--- src/rtl/cache_axi_pkg.sv ---
// cache_axi_pkg: shared constants and enums for the cache AXI read arbiter
package cache_axi_pkg;
    localparam int LINE_BEATS = 16;
    localparam int LINE_OFF = 6;
    localparam logic [1:0] AXI_BURST_INCR = 2'b01;
    localparam logic [2:0] AXI_SIZE_4B = 3'b010;
    typedef enum logic {ICACHE = 1'b0, DCACHE = 1'b1} grant_id_t;
    typedef enum logic [1:0] {IDLE = 2'd0, AR = 2'd1, R = 2'd2} rd_arb_state_t;
endpackage

--- src/rtl/wr_line_tracker.sv ---
// wr_line_tracker: tracks the outstanding dcache writeback line and flags refill hazards
module wr_line_tracker #(
    parameter int ADDR_W = 32,
    parameter int LINE_OFF = 6
) (
    input  logic              clk,
    input  logic              rst,
    input  logic              mon_awvalid,
    input  logic              mon_awready,
    input  logic [ADDR_W-1:0] mon_awaddr,
    input  logic              mon_bvalid,
    input  logic              mon_bready,
    input  logic [ADDR_W-1:0] i_addr,
    input  logic [ADDR_W-1:0] d_addr,
    output logic              o_i_hit,
    output logic              o_d_hit,
    output logic              o_dbl_aw
);
    localparam int LW = ADDR_W - LINE_OFF;
    logic          r_pending;
    logic [LW-1:0] r_line;
    logic          w_aw_hs;
    logic          w_b_hs;
    logic          w_pend_nxt;
    logic [LW-1:0] w_line_nxt;
    logic          w_unused_low;
    assign w_unused_low = ^{mon_awaddr[LINE_OFF-1:0], i_addr[LINE_OFF-1:0], d_addr[LINE_OFF-1:0]};
    // compare against the next-cycle write state: a retiring B unblocks at once, a new AW blocks at once
    always_comb begin
        w_aw_hs = mon_awvalid & mon_awready;
        w_b_hs = mon_bvalid & mon_bready;
        w_pend_nxt = w_aw_hs | (r_pending & ~w_b_hs);
        w_line_nxt = w_aw_hs ? mon_awaddr[ADDR_W-1:LINE_OFF] : r_line;
        o_i_hit = w_pend_nxt & (i_addr[ADDR_W-1:LINE_OFF] == w_line_nxt);
        o_d_hit = w_pend_nxt & (d_addr[ADDR_W-1:LINE_OFF] == w_line_nxt);
        o_dbl_aw = w_aw_hs & r_pending & ~w_b_hs;
    end
    // pending flag and line of the single outstanding writeback
    always_ff @(posedge clk) begin
        if (rst) begin
            r_pending <= 1'b0;
            r_line <= '0;
        end else begin
            r_pending <= w_pend_nxt;
            r_line <= w_line_nxt;
        end
    end
endmodule

--- src/rtl/cache_axi_rd_arbiter.sv ---
// cache_axi_rd_arbiter: shares one AXI read channel between icache and dcache line refills
module cache_axi_rd_arbiter #(
    parameter int LINE_BEATS = cache_axi_pkg::LINE_BEATS,
    parameter int ADDR_W = 32,
    parameter int LINE_OFF = cache_axi_pkg::LINE_OFF
) (
    input  logic              clk,
    input  logic              rst,
    input  logic              i_r_req,
    input  logic              d_r_req,
    input  logic [ADDR_W-1:0] i_r_addr,
    input  logic [ADDR_W-1:0] d_r_addr,
    output logic              i_r_rdy,
    output logic              d_r_rdy,
    output logic              i_ret_valid,
    output logic              d_ret_valid,
    output logic              i_ret_last,
    output logic              d_ret_last,
    output logic [31:0]       i_r_data,
    output logic [31:0]       d_r_data,
    input  logic              i_r_data_ready,
    input  logic              d_r_data_ready,
    output logic              arvalid,
    input  logic              arready,
    output logic [ADDR_W-1:0] araddr,
    output logic [7:0]        arlen,
    output logic [2:0]        arsize,
    output logic [1:0]        arburst,
    input  logic              rvalid,
    output logic              rready,
    input  logic [31:0]       rdata,
    input  logic              rlast,
    input  logic              mon_awvalid,
    input  logic              mon_awready,
    input  logic [ADDR_W-1:0] mon_awaddr,
    input  logic              mon_bvalid,
    input  logic              mon_bready,
    output logic              protocol_err
);
    import cache_axi_pkg::*;
    localparam logic [7:0] LAST_BEAT = 8'(LINE_BEATS - 1);
    rd_arb_state_t     r_state, w_state_nxt;
    grant_id_t         r_grant, r_last_grant, w_grant_nxt;
    logic [ADDR_W-1:0] r_addr;
    logic [7:0]        r_beat_cnt;
    logic              r_err;
    logic              w_i_hit, w_d_hit, w_dbl_aw;
    logic              w_i_elig, w_d_elig, w_gnt_i, w_grant_go;
    logic              w_ar_hs, w_r_hs, w_beat_err;
    assign arlen = LAST_BEAT;
    assign arsize = AXI_SIZE_4B;
    assign arburst = AXI_BURST_INCR;
    assign i_r_data = rdata;
    assign d_r_data = rdata;
    assign protocol_err = r_err;
    wr_line_tracker #(.ADDR_W(ADDR_W), .LINE_OFF(LINE_OFF)) u_wr_line_tracker (
        .clk(clk),
        .rst(rst),
        .mon_awvalid(mon_awvalid),
        .mon_awready(mon_awready),
        .mon_awaddr(mon_awaddr),
        .mon_bvalid(mon_bvalid),
        .mon_bready(mon_bready),
        .i_addr(i_r_addr),
        .d_addr(d_r_addr),
        .o_i_hit(w_i_hit),
        .o_d_hit(w_d_hit),
        .o_dbl_aw(w_dbl_aw)
    );
    // arbitration, AR issue and beat routing for the granted requester
    always_comb begin
        w_state_nxt = r_state;
        w_grant_nxt = r_grant;
        w_grant_go = 1'b0;
        w_ar_hs = 1'b0;
        w_r_hs = 1'b0;
        w_beat_err = 1'b0;
        arvalid = 1'b0;
        araddr = '0;
        rready = 1'b0;
        i_r_rdy = 1'b0;
        d_r_rdy = 1'b0;
        i_ret_valid = 1'b0;
        d_ret_valid = 1'b0;
        i_ret_last = 1'b0;
        d_ret_last = 1'b0;
        w_i_elig = i_r_req & ~w_i_hit;
        w_d_elig = d_r_req & ~w_d_hit;
        w_gnt_i = (r_grant == ICACHE);
        case (r_state)
            IDLE: begin
                if (w_i_elig | w_d_elig) begin
                    w_grant_go = 1'b1;
                    w_grant_nxt = (w_i_elig & w_d_elig) ? ((r_last_grant == ICACHE) ? DCACHE : ICACHE)
                                                        : (w_d_elig ? DCACHE : ICACHE);
                    w_state_nxt = AR;
                end
            end
            AR: begin
                arvalid = 1'b1;
                araddr = r_addr;
                w_ar_hs = arready;
                i_r_rdy = arready & w_gnt_i;
                d_r_rdy = arready & ~w_gnt_i;
                if (arready) w_state_nxt = R;
            end
            R: begin
                rready = w_gnt_i ? i_r_data_ready : d_r_data_ready;
                i_ret_valid = w_gnt_i & rvalid;
                d_ret_valid = ~w_gnt_i & rvalid;
                i_ret_last = w_gnt_i & rlast;
                d_ret_last = ~w_gnt_i & rlast;
                w_r_hs = rvalid & rready;
                w_beat_err = w_r_hs & (rlast != (r_beat_cnt == LAST_BEAT));
                if (w_r_hs & rlast) w_state_nxt = IDLE;
            end
            default: w_state_nxt = IDLE;
        endcase
    end
    // state, grant bookkeeping, beat counter and sticky protocol error
    always_ff @(posedge clk) begin
        if (rst) begin
            r_state <= IDLE;
            r_grant <= ICACHE;
            r_last_grant <= ICACHE;
            r_addr <= '0;
            r_beat_cnt <= '0;
            r_err <= 1'b0;
        end else begin
            r_state <= w_state_nxt;
            r_grant <= w_grant_nxt;
            if (w_grant_go) r_addr <= (w_grant_nxt == DCACHE) ? d_r_addr : i_r_addr;
            if (w_ar_hs) r_beat_cnt <= '0;
            else if (w_r_hs) r_beat_cnt <= r_beat_cnt + 8'd1;
            if (w_r_hs & rlast) r_last_grant <= r_grant;
            if (w_beat_err | w_dbl_aw) r_err <= 1'b1;
        end
    end
endmodule

--- config.mk ---
export PLATFORM = ihp-sg13g2
export DESIGN_NAME = cache_axi_rd_arbiter
export DESIGN_NICKNAME = d
export VERILOG_FILES = /design/src/rtl/cache_axi_pkg.sv /design/src/rtl/wr_line_tracker.sv /design/src/rtl/cache_axi_rd_arbiter.sv
export SDC_FILE = /design/constraint.sdc
export NUM_CORES = 1
export LEC_CHECK = 0
export ABC_AREA = 1
export BUFFER_PORTS_ARGS = -buffer_cell sg13g2_buf_2
export CELL_PAD_IN_SITES_DETAIL_PLACEMENT = 1
export CELL_PAD_IN_SITES_GLOBAL_PLACEMENT = 1
export CORE_MARGIN = 20
export CORE_UTILIZATION = 35
export DETAILED_ROUTE_END_ITERATION = 8
export HOLD_SLACK_MARGIN = 0.06
export PLACE_DENSITY = 0.89
export SLEW_MARGIN = 40
export SYNTH_ARGS = -nofsm -noshare
export SYNTH_HDL_FRONTEND = slang
export SYNTH_SLANG_ARGS = --single-unit
--- constraint.sdc ---
create_clock -name clk -period 3 [get_ports clk]
set_clock_uncertainty 0.1 [all_clocks]
set_input_delay 0.3 -clock clk [delete_from_list [all_inputs] [get_ports clk]]
set_output_delay 0.3 -clock clk [all_outputs]
set_load 0.05 [all_outputs]
Yosys cells after proc, flatten, opt, wreduce, memory -nomap -nowiden
Cells that the tools add are included.

word-level totals
  register bits after elaboration = 72
  input port bits = 141
  word-level logic and storage cells = 74

operators by class
  add/sub/neg operators = 1
  eq/ne operators = 9
  mux-type cells = 26
  bitwise gates (word level) = 27
  reductions and logical operators = 3

operator list
  operator               number
  $mux W32               2
  $eq A26 B26 Y1         2
  $mux W26               1
  $and A1 B1 Y1          20
  $mux W1                19
  $add A8 B1 Y8 const B  1
  $eq A8 B4 Y1 const B   1
  $mux W2                3
  $ne A2 B2 Y1 const B   3
  $pmux W2 S3            1
  $not A1 Y1             4
  $or A1 B1 Y1           3
  $reduce_and A3 Y1      1
  $eq A2 B1 Y1 const B   1
  $eq A2 B2 Y1 const B   1
  $logic_not A2 Y1       1
  $reduce_or A2 Y1       1
  $ne A1 B1 Y1           1

Longest topological paths before layout
Gate-level depths: netlist (run 1).

  word-level depth = 12
  gate-level depth with buffers = 22
  depth with buffers taken out = 19

By module
Synthesis (run 1) repeated with hierarchy kept, for this count alone.

second synthesis, totals
  cell total of the unflattened synthesis = 833
  area total of the unflattened synthesis = 10075.4 um^2

modules (own cells, without submodules)
  module                times used  cells an instance  area an instance (um^2)  seq. area each (um^2)
  cache_axi_rd_arbiter  1           424                5432.3                   2204.5
  wr_line_tracker       1           409                4643.0                   1322.7

Worst setup path before layout (run 1)
Ideal clock, no wire load.

  kind = input -> register
  start = in mon_awready
  end = reg r_addr[25]
  data arrival time = 1.569 ns
  data required time = 2.776 ns
  setup slack = 1.206 ns
  stages = 19
  cells stage by stage = buf_8 -> nand2_2 -> buf_8 -> buf_16 -> o21ai_1 -> xnor2_1 -> nor2_1 -> nand2_2 -> nor2_2 -> nand2_2 -> nand2_2 -> nand2_2 -> nand2_2 -> nand2_2 -> buf_8 -> buf_8 -> nand3_1 -> nand2_1 -> a21oi_1

on the way
  longest elaborated chain between the ends = 11
  elaborated cells between the ends (all ways) = 20
  classes of those cells = eq/ne (2); mux (8); bitwise (10)

RTL lines
  what                                      line                                                    source
  from (decl)                               cache_axi_rd_arbiter.sv:34                              input logic mon_awready,
  $and A1 B1 Y1 (*)                         wr_line_tracker.sv:30                                   w_aw_hs = mon_awvalid & mon_awready;
  $mux W26                                  wr_line_tracker.sv:33                                   w_line_nxt = w_aw_hs ? mon_awaddr[ADDR_W-1:LINE_OFF] : r_line;
  $eq A26 B26 Y1 (on tied branches)         wr_line_tracker.sv:35, wr_line_tracker.sv:34
  $and A1 B1 Y1 (on tied branches)          wr_line_tracker.sv:35, wr_line_tracker.sv:34
  $not A1 Y1 (on tied branches)             cache_axi_rd_arbiter.sv:88, cache_axi_rd_arbiter.sv:87
  $and A1 B1 Y1 (on tied branches)          cache_axi_rd_arbiter.sv:88, cache_axi_rd_arbiter.sv:87
  $mux W1 or $and A1 B1 Y1 (tied branches)  cache_axi_rd_arbiter.sv:95, cache_axi_rd_arbiter.sv:94
  $mux W1                                   cache_axi_rd_arbiter.sv:94                              w_grant_nxt = (w_i_elig & w_d_elig) ? ((r_last_grant == ICACHE) ? DCACHE : ICACHE)
  $mux W1                                   cache_axi_rd_arbiter.sv:92                              if (w_i_elig | w_d_elig) begin
  $mux W1                                   cache_axi_rd_arbiter.sv:90                              case (r_state)
  $mux W32                                  cache_axi_rd_arbiter.sv:132                             if (w_grant_go) r_addr <= (w_grant_nxt == DCACHE) ? d_r_addr : i_r_addr;
  to (signal assigned)                      cache_axi_rd_arbiter.sv:132
  to (decl)                                 cache_axi_rd_arbiter.sv:44                              logic [ADDR_W-1:0] r_addr;

Mark *: on every way between the ends. The rest lies on a longest branch, timed or not.
A chain may end at the register's enable or synchronous reset.

Final worst setup path (run 1)
  start = in mon_awready
  end = reg r_addr[18]

Same word-level chain as after synthesis.

==> results.tsv, run 1 <==
metric	value	unit
Routed Antenna Nets	0	
Detailed Routing Iterations Pass 1	4	
clock latency on the worst-skew pair	0.30	ns
cell area after synthesis	9980	um^2
drt total wl	27600	um
cell total after placement	979	
vias in the first global route	5686	
number of warnings issued by yosys	1	
Routability Congestion	0.561	
core footprint	27400	um^2
area leader, netlist	dfrbpq_1	
CTS clock-pin slew for the worst setup and hold paths	0.03	ns
via count	5283	
filler cell count in the final layout	2120	
Num CTS Buffers	17	
area share of the largest cell type after synthesis	35.3	%
Die X	209	um
Avg Cell Area, Syn	12.2	um^2
Final Max Slew Viols	0	
Initial Util	36.5	%
VDD IR max	0.00474	V
cts hold-fix bufs	0	
min-delay src	rst	
final net count	1139	
final hold vios	0	
most frequent cells after synthesis	nand2_1 (151), nor2_1 (100), buf_1 (90)	
# setup viols final	0	
num ports	259	
Final Cycle Share	76.1	%
Row Count	43	
relative slew slack	89.7	%
worst hold path depth	2	
Seq/Total Area, Yosys	35.3	%
failing checks	fanout limit	
slew of the pin with the lowest slew margin	0.259	ns
Iteration-0 DRC Markers	242	
ratio of cells with drive above 1 in the final layout	20.5	%
overall power	3.11	mW
register bit total from synthesis	72	
Final min period	2.28	ns
Mapped Cells	816	
wire per inst	27.5	um
Tot GR Track Use	8.41	%
CP Max Fanout	8	
pin count of the biggest net entering global routing	17	
status	finished, violations left	
RSZ-0062 raised after global routing	no	
Critical Path End Type	register	
Worst Setup Start Kind	input port	
antenna violations before repair	0	
Reg2Reg Setup Slack	1.11	ns
synth top area cells	dfrbpq_1 (35%), nand2_1 (11%), nor2_1 (7.3%)	
max-fanout violation count	1	
worst hold margin	0.0794	ns
Hold Path End	u_wr_line_tracker.r_line[17]$_SDFF_PP0_	
ANT cells	0	
TritonCTS clock tree	built	
Critical R2R Launch	u_wr_line_tracker.r_line[16]$_SDFF_PP0_	
Max clock buf depth	2	
Max Cap Viol	0	
DR vias/cell	5.26	
Reg2Reg Depth	18	
dpl hpwl	23300	um
area of the die	43600	um^2
Final TNS setup	0	ns
Synth Flop Type	dfrbpq_1	
drc violations	0	
distinct cell type count after synthesis	32	
first-pass GRT wire length	40700	um
post_cts resized	0	
post-CTS setup repair buffer count	0	
top-count cell post-synth	nand2_1	
CTS Sinks	72	
Die Y	209	um
Max Clock Freq	438	MHz
# port buffers	143	
Max H-tree Level	4	
post-route non-filler standard cell count	1004	
Area growth, synth to finish	18.9	%
Req. time, crit path	3.06	ns
design area	11900	um^2
root buffer cell	buf_8	
leak pwr	919	nW
Tapcell Cnt	0	
power per cell area	262	nW/um^2
gr ovfl total	0	
Placed Area	11100	um^2
CP Data Arrival Time	2.35	ns
worst min-delay path class	input port to register	
reg-to-reg endpoint	r_addr[18]$_SDFFE_PP0P_	
kind of critical path	input port to register	
==> worst max-delay path, cell delays in order <==
cell and delay, ns:
buf_2 0.09, buf_1 0.20, buf_1 0.21, nand3b_1 0.17, nand2_2 0.07, nor2_1 0.05
nor2_1 0.07, nand2_1 0.06, nor2_1 0.13, nand2_1 0.09, nor2_2 0.07, nand2_2 0.07
nand2_2 0.05, nor2b_1 0.04, nand2_1 0.05, buf_8 0.10, buf_1 0.13, buf_1 0.17
nand3_1 0.10, nand2_1 0.05, a21oi_1 0.07
==> layout make-up <==
| class | instances | area, um^2 | area share (%) |
|---|---|---|---|
| tie cells | 85 | 617 | 5.20 |
| multi-input cells | 551 | 4800 | 40.5 |
| repair buffers | 195 | 1690 | 14.3 |
| flip-flops and latches | 72 | 3530 | 29.7 |
| clock inverters | 8 | 43.5 | 0.367 |
| inverters | 76 | 434 | 3.65 |
| clock buffers | 17 | 749 | 6.31 |
==> cell families after synthesis <==
group                     after synthesis  share of synthesized area, %
other                                   2                         0.145
xor gates and xnor gates               21                          3.05
buffers and inverters                 191                          16.4
DFF                                    72                          35.3
and+or+nand+nor                       441                          36.6
AOI/OAI and AO/OA                      89                          8.47
==> power breakdown <==
part,switching [mW],total (mW),internal (mW)
combinational,0.334,0.522,0.188
sequential,0.0261,1.42,1.40
clock,0.361,1.17,0.806
total,0.721,3.11,2.39
==> worst max path at each step <==
stage          cells past startpoint                 endpoint  slack (ns)         from
2_1_floorplan                     19  r_addr[25]$_SDFFE_PP0P_        1.21  mon_awready
3_3_place_gp                      19  r_addr[14]$_SDFFE_PP0P_        0.51  mon_awready
3_5_place_dp                      21  r_addr[18]$_SDFFE_PP0P_        0.45  mon_awready
4_1_cts                           21  r_addr[14]$_SDFFE_PP0P_        0.76  mon_awready
5_1_grt                           21  r_addr[18]$_SDFFE_PP0P_        0.55  mon_awready
6_report                          21  r_addr[18]$_SDFFE_PP0P_        0.72  mon_awready
==> placed cells by master (no fill, tap or decap), types with 2 or more instances in the layout <==
cell,n
xnor2_1,21
nand2_2,27
tielo,7
nor2b_1,38
nor3_1,10
nand2b_1,26
nand2_1,151
a21oi_1,47
buf_1,49
o21ai_1,34
and3_1,2
a21oi_2,6
nor2_2,2
inv_1,81
nand2b_2,4
buf_16,16
buf_8,2
nand3_1,72
nor2_1,100
buf_2,145
dfrbpq_1,72
nand3b_1,5
tiehi,78
and2_1,2
==> registers in the layout (all words and copies together), names as in the netlist <==
register                     cells
r_state                          2
protocol_err                     1
r_last_grant                     1
r_grant                          1
u_wr_line_tracker.r_pending      1
r_addr                          32
u_wr_line_tracker.r_line        26
r_beat_cnt                       8
==> per-layer routing <==
layer,vias up,wire length [um],GRT usage (%)
Metal5,-,0,0
Metal4,0,564,0.0301
Metal3,75,11900,13.1
Metal2,2397,15100,21.4
Metal1,2811,-,-
==> through the flow <==
step,util [%],setup slack [ns]
2_1_floorplan,-,1.21
3_3_place_gp,40.4,0.509
3_5_place_dp,40.4,0.445
4_1_cts,43.3,0.759
5_1_grt,43.3,0.546
6_report,43.3,0.718
(Power assumes the default switching activity.)
==> run 2, diff against run 1 <==
--- a/config.mk
+++ b/config.mk
@@ -10,10 +10,10 @@
 export CELL_PAD_IN_SITES_DETAIL_PLACEMENT = 1
 export CELL_PAD_IN_SITES_GLOBAL_PLACEMENT = 1
 export CORE_MARGIN = 20
-export CORE_UTILIZATION = 35
+export CORE_UTILIZATION = 33
 export DETAILED_ROUTE_END_ITERATION = 8
 export HOLD_SLACK_MARGIN = 0.06
-export PLACE_DENSITY = 0.89
+export PLACE_DENSITY = 0.88
 export SLEW_MARGIN = 40
 export SYNTH_ARGS = -nofsm -noshare
 export SYNTH_HDL_FRONTEND = slang
==> constraint.sdc (replaced) <==
create_clock -name clk -period 1.9 [get_ports clk]
set_clock_uncertainty 0.1 [all_clocks]
set_input_delay 0.19 -clock clk [delete_from_list [all_inputs] [get_ports clk]]
set_output_delay 0.19 -clock clk [all_outputs]
set_load 0.05 [all_outputs]
==> run 2 against run 1 <==
Net effect:
- the flow still finishes with violations (fanout limit)
- sequential share of layout area is 3.2 points lower
- clock power is 56% higher
- total power is 64% higher
- flip-flop and latch count stayed put
- combinational power is 93% higher
- highest routed layer is now Metal5
- largest power group unchanged
- worst setup slack worse by 0.63 ns
- worst hold slack hardly changed
- non-clock buffer count is 92 higher
- utilization is 1.6 points higher
- global-route usage is 0.27 points higher
==> results.tsv, run 2 (synthesis gave the netlist of run 1 again) <==
metric	value	unit	change
Critical Path End Type	register		
filler cell count in the final layout	2251		+6.2%
dpl hpwl	24800	um	+6.7%
drt total wl	29900	um	+8.4%
gr ovfl total	0		unchanged
Max Clock Freq	552	MHz	
pre-CTS setup slack	-0.265	ns	-0.710 ns
Final TNS setup	0	ns	unchanged
Final Cycle Share	95.4	%	
Critical R2R Launch	u_wr_line_tracker.r_line[25]$_SDFF_PP0_		
Tapcell Cnt	0		unchanged
Worst Setup Start Kind	input port		
Die Y	214	um	+2.4%
slew of the pin with the lowest slew margin	0.232	ns	-0.0266 ns
Initial Util	33.8	%	-2.7 points
Routability Congestion	0.542		-3.5%
Metal3 wire length	12900	um	+8.2%
wire per inst	27.3	um	-0.70%
final hold vios	0		unchanged
area of the die	45800	um^2	+4.9%
Area growth, synth to finish	33.0	%	
reg-to-reg endpoint	r_addr[2]$_SDFFE_PP0P_		
ratio of cells with drive above 1 in the final layout	24.4	%	+3.8 points
length of routed wiring on Metal2	16200	um	+7.4%
# setup viols final	0		unchanged
post-layout util	44.9	%	+1.6 points
TritonCTS clock tree	built		
Final Max Slew Viols	0		unchanged
via count	5631		+6.6%
core footprint	29600	um^2	+7.9%
Iteration-0 DRC Markers	217		-10%
power per cell area	384	nW/um^2	+46%
cell total after placement	1042		+6.4%
commonest cells after routing, fill and taps aside	buf_2 (154), nand2_1 (140), nor2_1 (94)		
vias in the first global route	6067		+6.7%
biggest regs	r_addr x32, u_wr_line_tracker.r_line x26, r_beat_cnt x8		
max-fanout violation count	1		unchanged
Detailed Routing Iterations Pass 1	4		unchanged
status	finished, violations left		
root buffer cell	buf_8		
CP max-delay cell	dlygate4sd3_1		
Final min period	1.81	ns	
pin count of the biggest net entering global routing	17		unchanged
Row Count	45		+4.7%
Tot GR Track Use	8.69	%	+0.27 points
Max H-tree Level	4		unchanged
routed wl Metal4	752	um	+33%
num ports	259		unchanged
drc violations	0		unchanged
clock latency on the worst-skew pair	0.30	ns	about the same
post-route non-filler standard cell count	1096		+9.2%
ANT cells	0		unchanged
CP Max Fanout	6		-2
worst min-delay path class	input port to register		
Die X	214	um	+2.4%
kind of critical path	input port to register		
first-pass GRT wire length	43700	um	+7.2%
CTS clock-pin slew for the worst setup and hold paths	0.03	ns	about the same
CP Data Arrival Time	1.89	ns	-0.46 ns
Reg2Reg Setup Slack	0.16	ns	-0.95 ns
Num CTS Buffers	17		unchanged
CTS Sinks	72		unchanged
leak pwr	982	nW	+6.8%
VDD IR max	0.0317	V	+570%
Reg2Reg Depth	19		+1
Top reg by flops	r_addr		
Max Cap Viol	0		unchanged
Most common cell on crit path	nand2_2		
worst setup margin	0.0880	ns	-0.630 ns
delay of the slowest critical-path stage	0.34	ns	+0.13 ns
relative slew slack	90.7	%	+1.1 points
final net count	1231		+8.1%
max reg flops	32		unchanged
most common cell after layout, fill and taps aside	buf_2		
Req. time, crit path	1.97	ns	-1.09 ns
DR vias/cell	5.14		-2.4%
Max clock buf depth	2		unchanged
Reg area	3530	um^2	unchanged
Multi-input gate area	4880	um^2	+1.5%
min-delay src	d_r_addr[28]		
Hold Path End	r_addr[28]$_SDFFE_PP0P_		
antenna violations before repair	0		unchanged
# port buffers	143		unchanged
worst hold path depth	4		+2
failing checks	fanout limit		
Routed Antenna Nets	0		unchanged
cells along the critical path	dlygate4sd3_1, buf_2, nand3_1, nand2_2, nor2_1, nor2_1, nand2_1, nor2_2, nand2_2, nor2_2, nand2_2, nand2_2, nand2_2, nand2_2, nand2_2, buf_8, nand2_2, nand2_1, nand2_1, a21oi_2		
-- run 2: repair_timing --
item / 4_1_cts / 5_1_grt
endpoints found under the hold margin: 19 / 0
hold buffers: 23 / 0
setup endpoints to repair: 0 / 33
gates resized for setup: 0 / 25
setup buffers: 0 / 6
-- run 2: critical path: cells and delay by family --
family | cells | cell delay (ns)
buf+inv | 3 | 0.52
simple gates | 16 | 1.09
compound gates | 1 | 0.06
-- run 2: power by group --
part           switching, mW  total [mW]  internal, mW
clock                  0.561        1.83          1.27
combinational          0.576        1.01         0.435
sequential            0.0426        2.25          2.21
total                   1.18        5.09          3.91
-- run 2: final cells by class --
class                   instances  share of cell area [%]
inverters                      76                    3.27
tie cells                      85                    4.65
clock buffers                  17                    5.64
multi-input cells             551                    36.7
flip-flops and latches         72                    26.6
repair buffers                287                    22.8
clock inverters                 8                   0.328
-- run 2: through the flow --
stage	cell area (um^2)	total power, mW	hold slack (ns)
6_report	13300	5.09	0.0790
5_1_grt	13300	5.29	0.0696
4_1_cts	13100	5.10	0.0602
3_5_place_dp	12000	3.22	0.197
3_3_place_gp	12000	3.19	0.188
2_1_floorplan	10600	2.99	0.176
-- run 2: metal layers --
layer   global-route usage (%)  up-vias  share of wire [%]
Metal1                       -     2998                  -
Metal2                    21.7     2525                 54
Metal3                    13.7      104                 43
Metal4                   0.214        4                2.5
Metal5                       0        -               0.10
-- run 2: worst max-delay path by stage --
stage | from | slack (ns) | end
final | mon_awaddr[14] | 0.09 | r_addr[2]$_SDFFE_PP0P_
after global routing | mon_awaddr[14] | -0.02 | r_addr[24]$_SDFFE_PP0P_
after CTS | mon_awaddr[25] | 0.02 | r_addr[24]$_SDFFE_PP0P_
after detailed placement | mon_awvalid | -0.26 | r_addr[24]$_SDFFE_PP0P_
after global placement | mon_awready | -0.17 | r_addr[24]$_SDFFE_PP0P_
after floorplan | mon_awready | 0.22 | r_addr[25]$_SDFFE_PP0P_
==> run 3, diff against run 2 <==
--- a/config.mk
+++ b/config.mk
@@ -14,6 +14,7 @@
 export DETAILED_ROUTE_END_ITERATION = 8
 export HOLD_SLACK_MARGIN = 0.06
 export PLACE_DENSITY = 0.88
+export REMOVE_ABC_BUFFERS = 1
 export SLEW_MARGIN = 40
 export SYNTH_ARGS = -nofsm -noshare
 export SYNTH_HDL_FRONTEND = slang
==> run 3 against run 2 <==
Net effect:
- the flow still finishes with violations (fanout limit)
- register-to-register slack about the same
- sequential power about the same
- fmax down 0.57%
- global-route usage up 0.69 points
- largest power group unchanged
- die area unchanged
==> results.tsv, run 3 (synthesis gave the netlist of run 1 again) <==
metric	value	unit	change
Placed Area	12000	um^2	+0.41%
Max Cap Viol	0		unchanged
kind of critical path	input port to register		
Req. time, crit path	1.97	ns	about the same
design area	13600	um^2	+2.6%
final hold vios	0		unchanged
num ports	259		unchanged
Final Cycle Share	95.9	%	+0.55 points
Max H-tree Level	4		unchanged
Critical R2R Launch	u_wr_line_tracker.r_line[10]$_SDFF_PP0_		
vias in the first global route	6304		+3.9%
CP max-delay cell	dlygate4sd3_1		
dpl hpwl	26300	um	+6.1%
max reg flops	32		unchanged
Worst Setup Start Kind	input port		
core footprint	29600	um^2	unchanged
Worst Setup SP	mon_awaddr[15]		
worst hold margin	0.0833	ns	+0.00429 ns
commonest cells after routing, fill and taps aside	buf_2 (155), nand2_1 (132), buf_1 (93)		
root buffer cell	buf_8		
Initial Util	33.8	%	unchanged
most common cell after layout, fill and taps aside	buf_2		
drt total wl	32800	um	+9.7%
Iteration-0 DRC Markers	283		+30%
leak pwr	957	nW	-2.5%
DR vias/cell	5.32		+3.6%
pre-CTS setup slack	-0.273	ns	-0.00851 ns
ratio of cells with drive above 1 in the final layout	25.4	%	+1.1 points
relative slew slack	89.9	%	-0.87 points
Die Y	214	um	unchanged
worst setup margin	0.0777	ns	-0.0104 ns
VDD IR max	0.00548	V	-83%
CP Buf/Inv Count	6		+3
pin count of the biggest net entering global routing	17		unchanged
Detailed Routing Iterations Pass 1	4		unchanged
Routed Antenna Nets	0		unchanged
Num CTS Buffers	17		unchanged
power per cell area	377	nW/um^2	-1.8%
cells along the critical path	dlygate4sd3_1, buf_2, nand3_1, nand2_2, xnor2_1, nor2_2, nand2_2, nor3_2, nand2_2, nand2_2, nand2_2, nand2_2, buf_2, inv_4, buf_4, buf_1, o21ai_1, a21oi_1		
ANT cells	0		unchanged
# setup viols final	0		unchanged
Final Max Slew Viols	0		unchanged
first-pass GRT wire length	46500	um	+6.4%
# port buffers	143		unchanged
failing checks	fanout limit		
Max Clock Freq	549	MHz	-0.57%
max-fanout violation count	1		unchanged
clock latency on the worst-skew pair	0.30	ns	about the same
drc violations	0		unchanged
delay of the slowest critical-path stage	0.36	ns	+0.02 ns
Routability Congestion	0.511		-5.7%
status	finished, violations left		
CTS Sinks	72		unchanged
Max clock buf depth	2		unchanged
Tot GR Track Use	9.37	%	+0.69 points
Final min period	1.82	ns	+0.0104 ns
Tapcell Cnt	0		unchanged
via count	5969		+6.0%
Critical Path End Type	register		
final net count	1256		+2.0%
Top reg by flops	r_addr		
area of the die	45800	um^2	unchanged
antenna violations before repair	0		unchanged
worst min-delay path class	input port to register		
Final TNS setup	0	ns	unchanged
CP Max Fanout	7		+1
min-delay src	d_r_addr[10]		
wire per inst	29.3	um	+7.3%
biggest regs	r_addr x32, u_wr_line_tracker.r_line x26, r_beat_cnt x8		
Most common cell on crit path	nand2_2		
Row Count	45		unchanged
Area growth, synth to finish	36.4	%	
Die X	214	um	unchanged
CP Data Arrival Time	1.90	ns	about the same
TritonCTS clock tree	built		
slew of the pin with the lowest slew margin	0.254	ns	+0.0218 ns
gr ovfl total	0		unchanged
CP top delay family	buffers and inverters		
CTS clock-pin slew for the worst setup and hold paths	0.03	ns	about the same
run 3: layout make-up:
| class | instances | area, um^2 |
|---|---|---|
| Fill cell | 2263 | 15900 |
| Multi-Input combinational cell | 551 | 4940 |
| Sequential cell | 72 | 3530 |
| Timing Repair Buffer | 312 | 3310 |
| Clock buffer | 17 | 749 |
| Tie cell | 85 | 617 |
| Inverter | 76 | 435 |
| Clock inverter | 8 | 43.5 |
run 3: where the power goes:
| part | total, mW | switching [mW] | internal, mW |
|---|---|---|---|
| combinational | 1.04 | 0.589 | 0.449 |
| clock | 1.84 | 0.570 | 1.27 |
| sequential | 2.25 | 0.0430 | 2.21 |
| total | 5.13 | 1.20 | 3.93 |
run 3: worst register-to-register path, stage delays in order, from the launching register on:
cell and delay (ns):
dfrbpq_1 0.18, nand2b_2 0.12, nand2_2 0.05, buf_1 0.09, nor2_1 0.04, nor2_2 0.06
nand2_1 0.06, nor2_2 0.06, nand2_1 0.08, nor2_2 0.06, nand2_2 0.07, nand2_2 0.04
nand2_2 0.05, nand2_2 0.04, buf_2 0.09, inv_4 0.04, buf_4 0.10, buf_1 0.09
o21ai_1 0.13, a21oi_1 0.06
run 3: path summary, 6_finish.rpt:
| check | to | slack (ns) | cells after the start |
|---|---|---|---|
| hold reg to reg | protocol_err$_SDFFE_PP0P_ | 0.21 | 2 |
| hold / removal | r_addr[10]$_SDFFE_PP0P_ | 0.08 | 4 |
| setup / recovery | r_addr[14]$_SDFFE_PP0P_ | 0.08 | 18 |
| setup reg to reg | r_addr[14]$_SDFFE_PP0P_ | 0.15 | 19 |
run 3: timing repair:
item                                    4_1_cts  5_1_grt
cloned                                        0        0
setup buffers                                 4       10
resized for setup                             0       48
hold endpoints to repair                     28        0
hold buffers                                 32        0
endpoints found under the setup margin        1       33
pin swaps                                     0       17
run 3: per-stage QoR:
stage	utilization, %	power (mW)	instances
after floorplan	-	2.76	784
after global placement	40.7	3.18	1052
after detailed placement	40.7	3.21	1052
after CTS	45.2	5.11	1113
after global routing	46.1	5.32	1121
final	46.1	5.13	1121
run 3: layer usage:
metal	share of wire (%)	wire length, um	track usage, %	up-vias
Metal1	-	-	-	3052
Metal2	52	17000	22.7	2696
Metal3	41	13400	14.0	146
Metal4	3.3	1070	0.0877	75
Metal5	4.2	1370	1.50	-
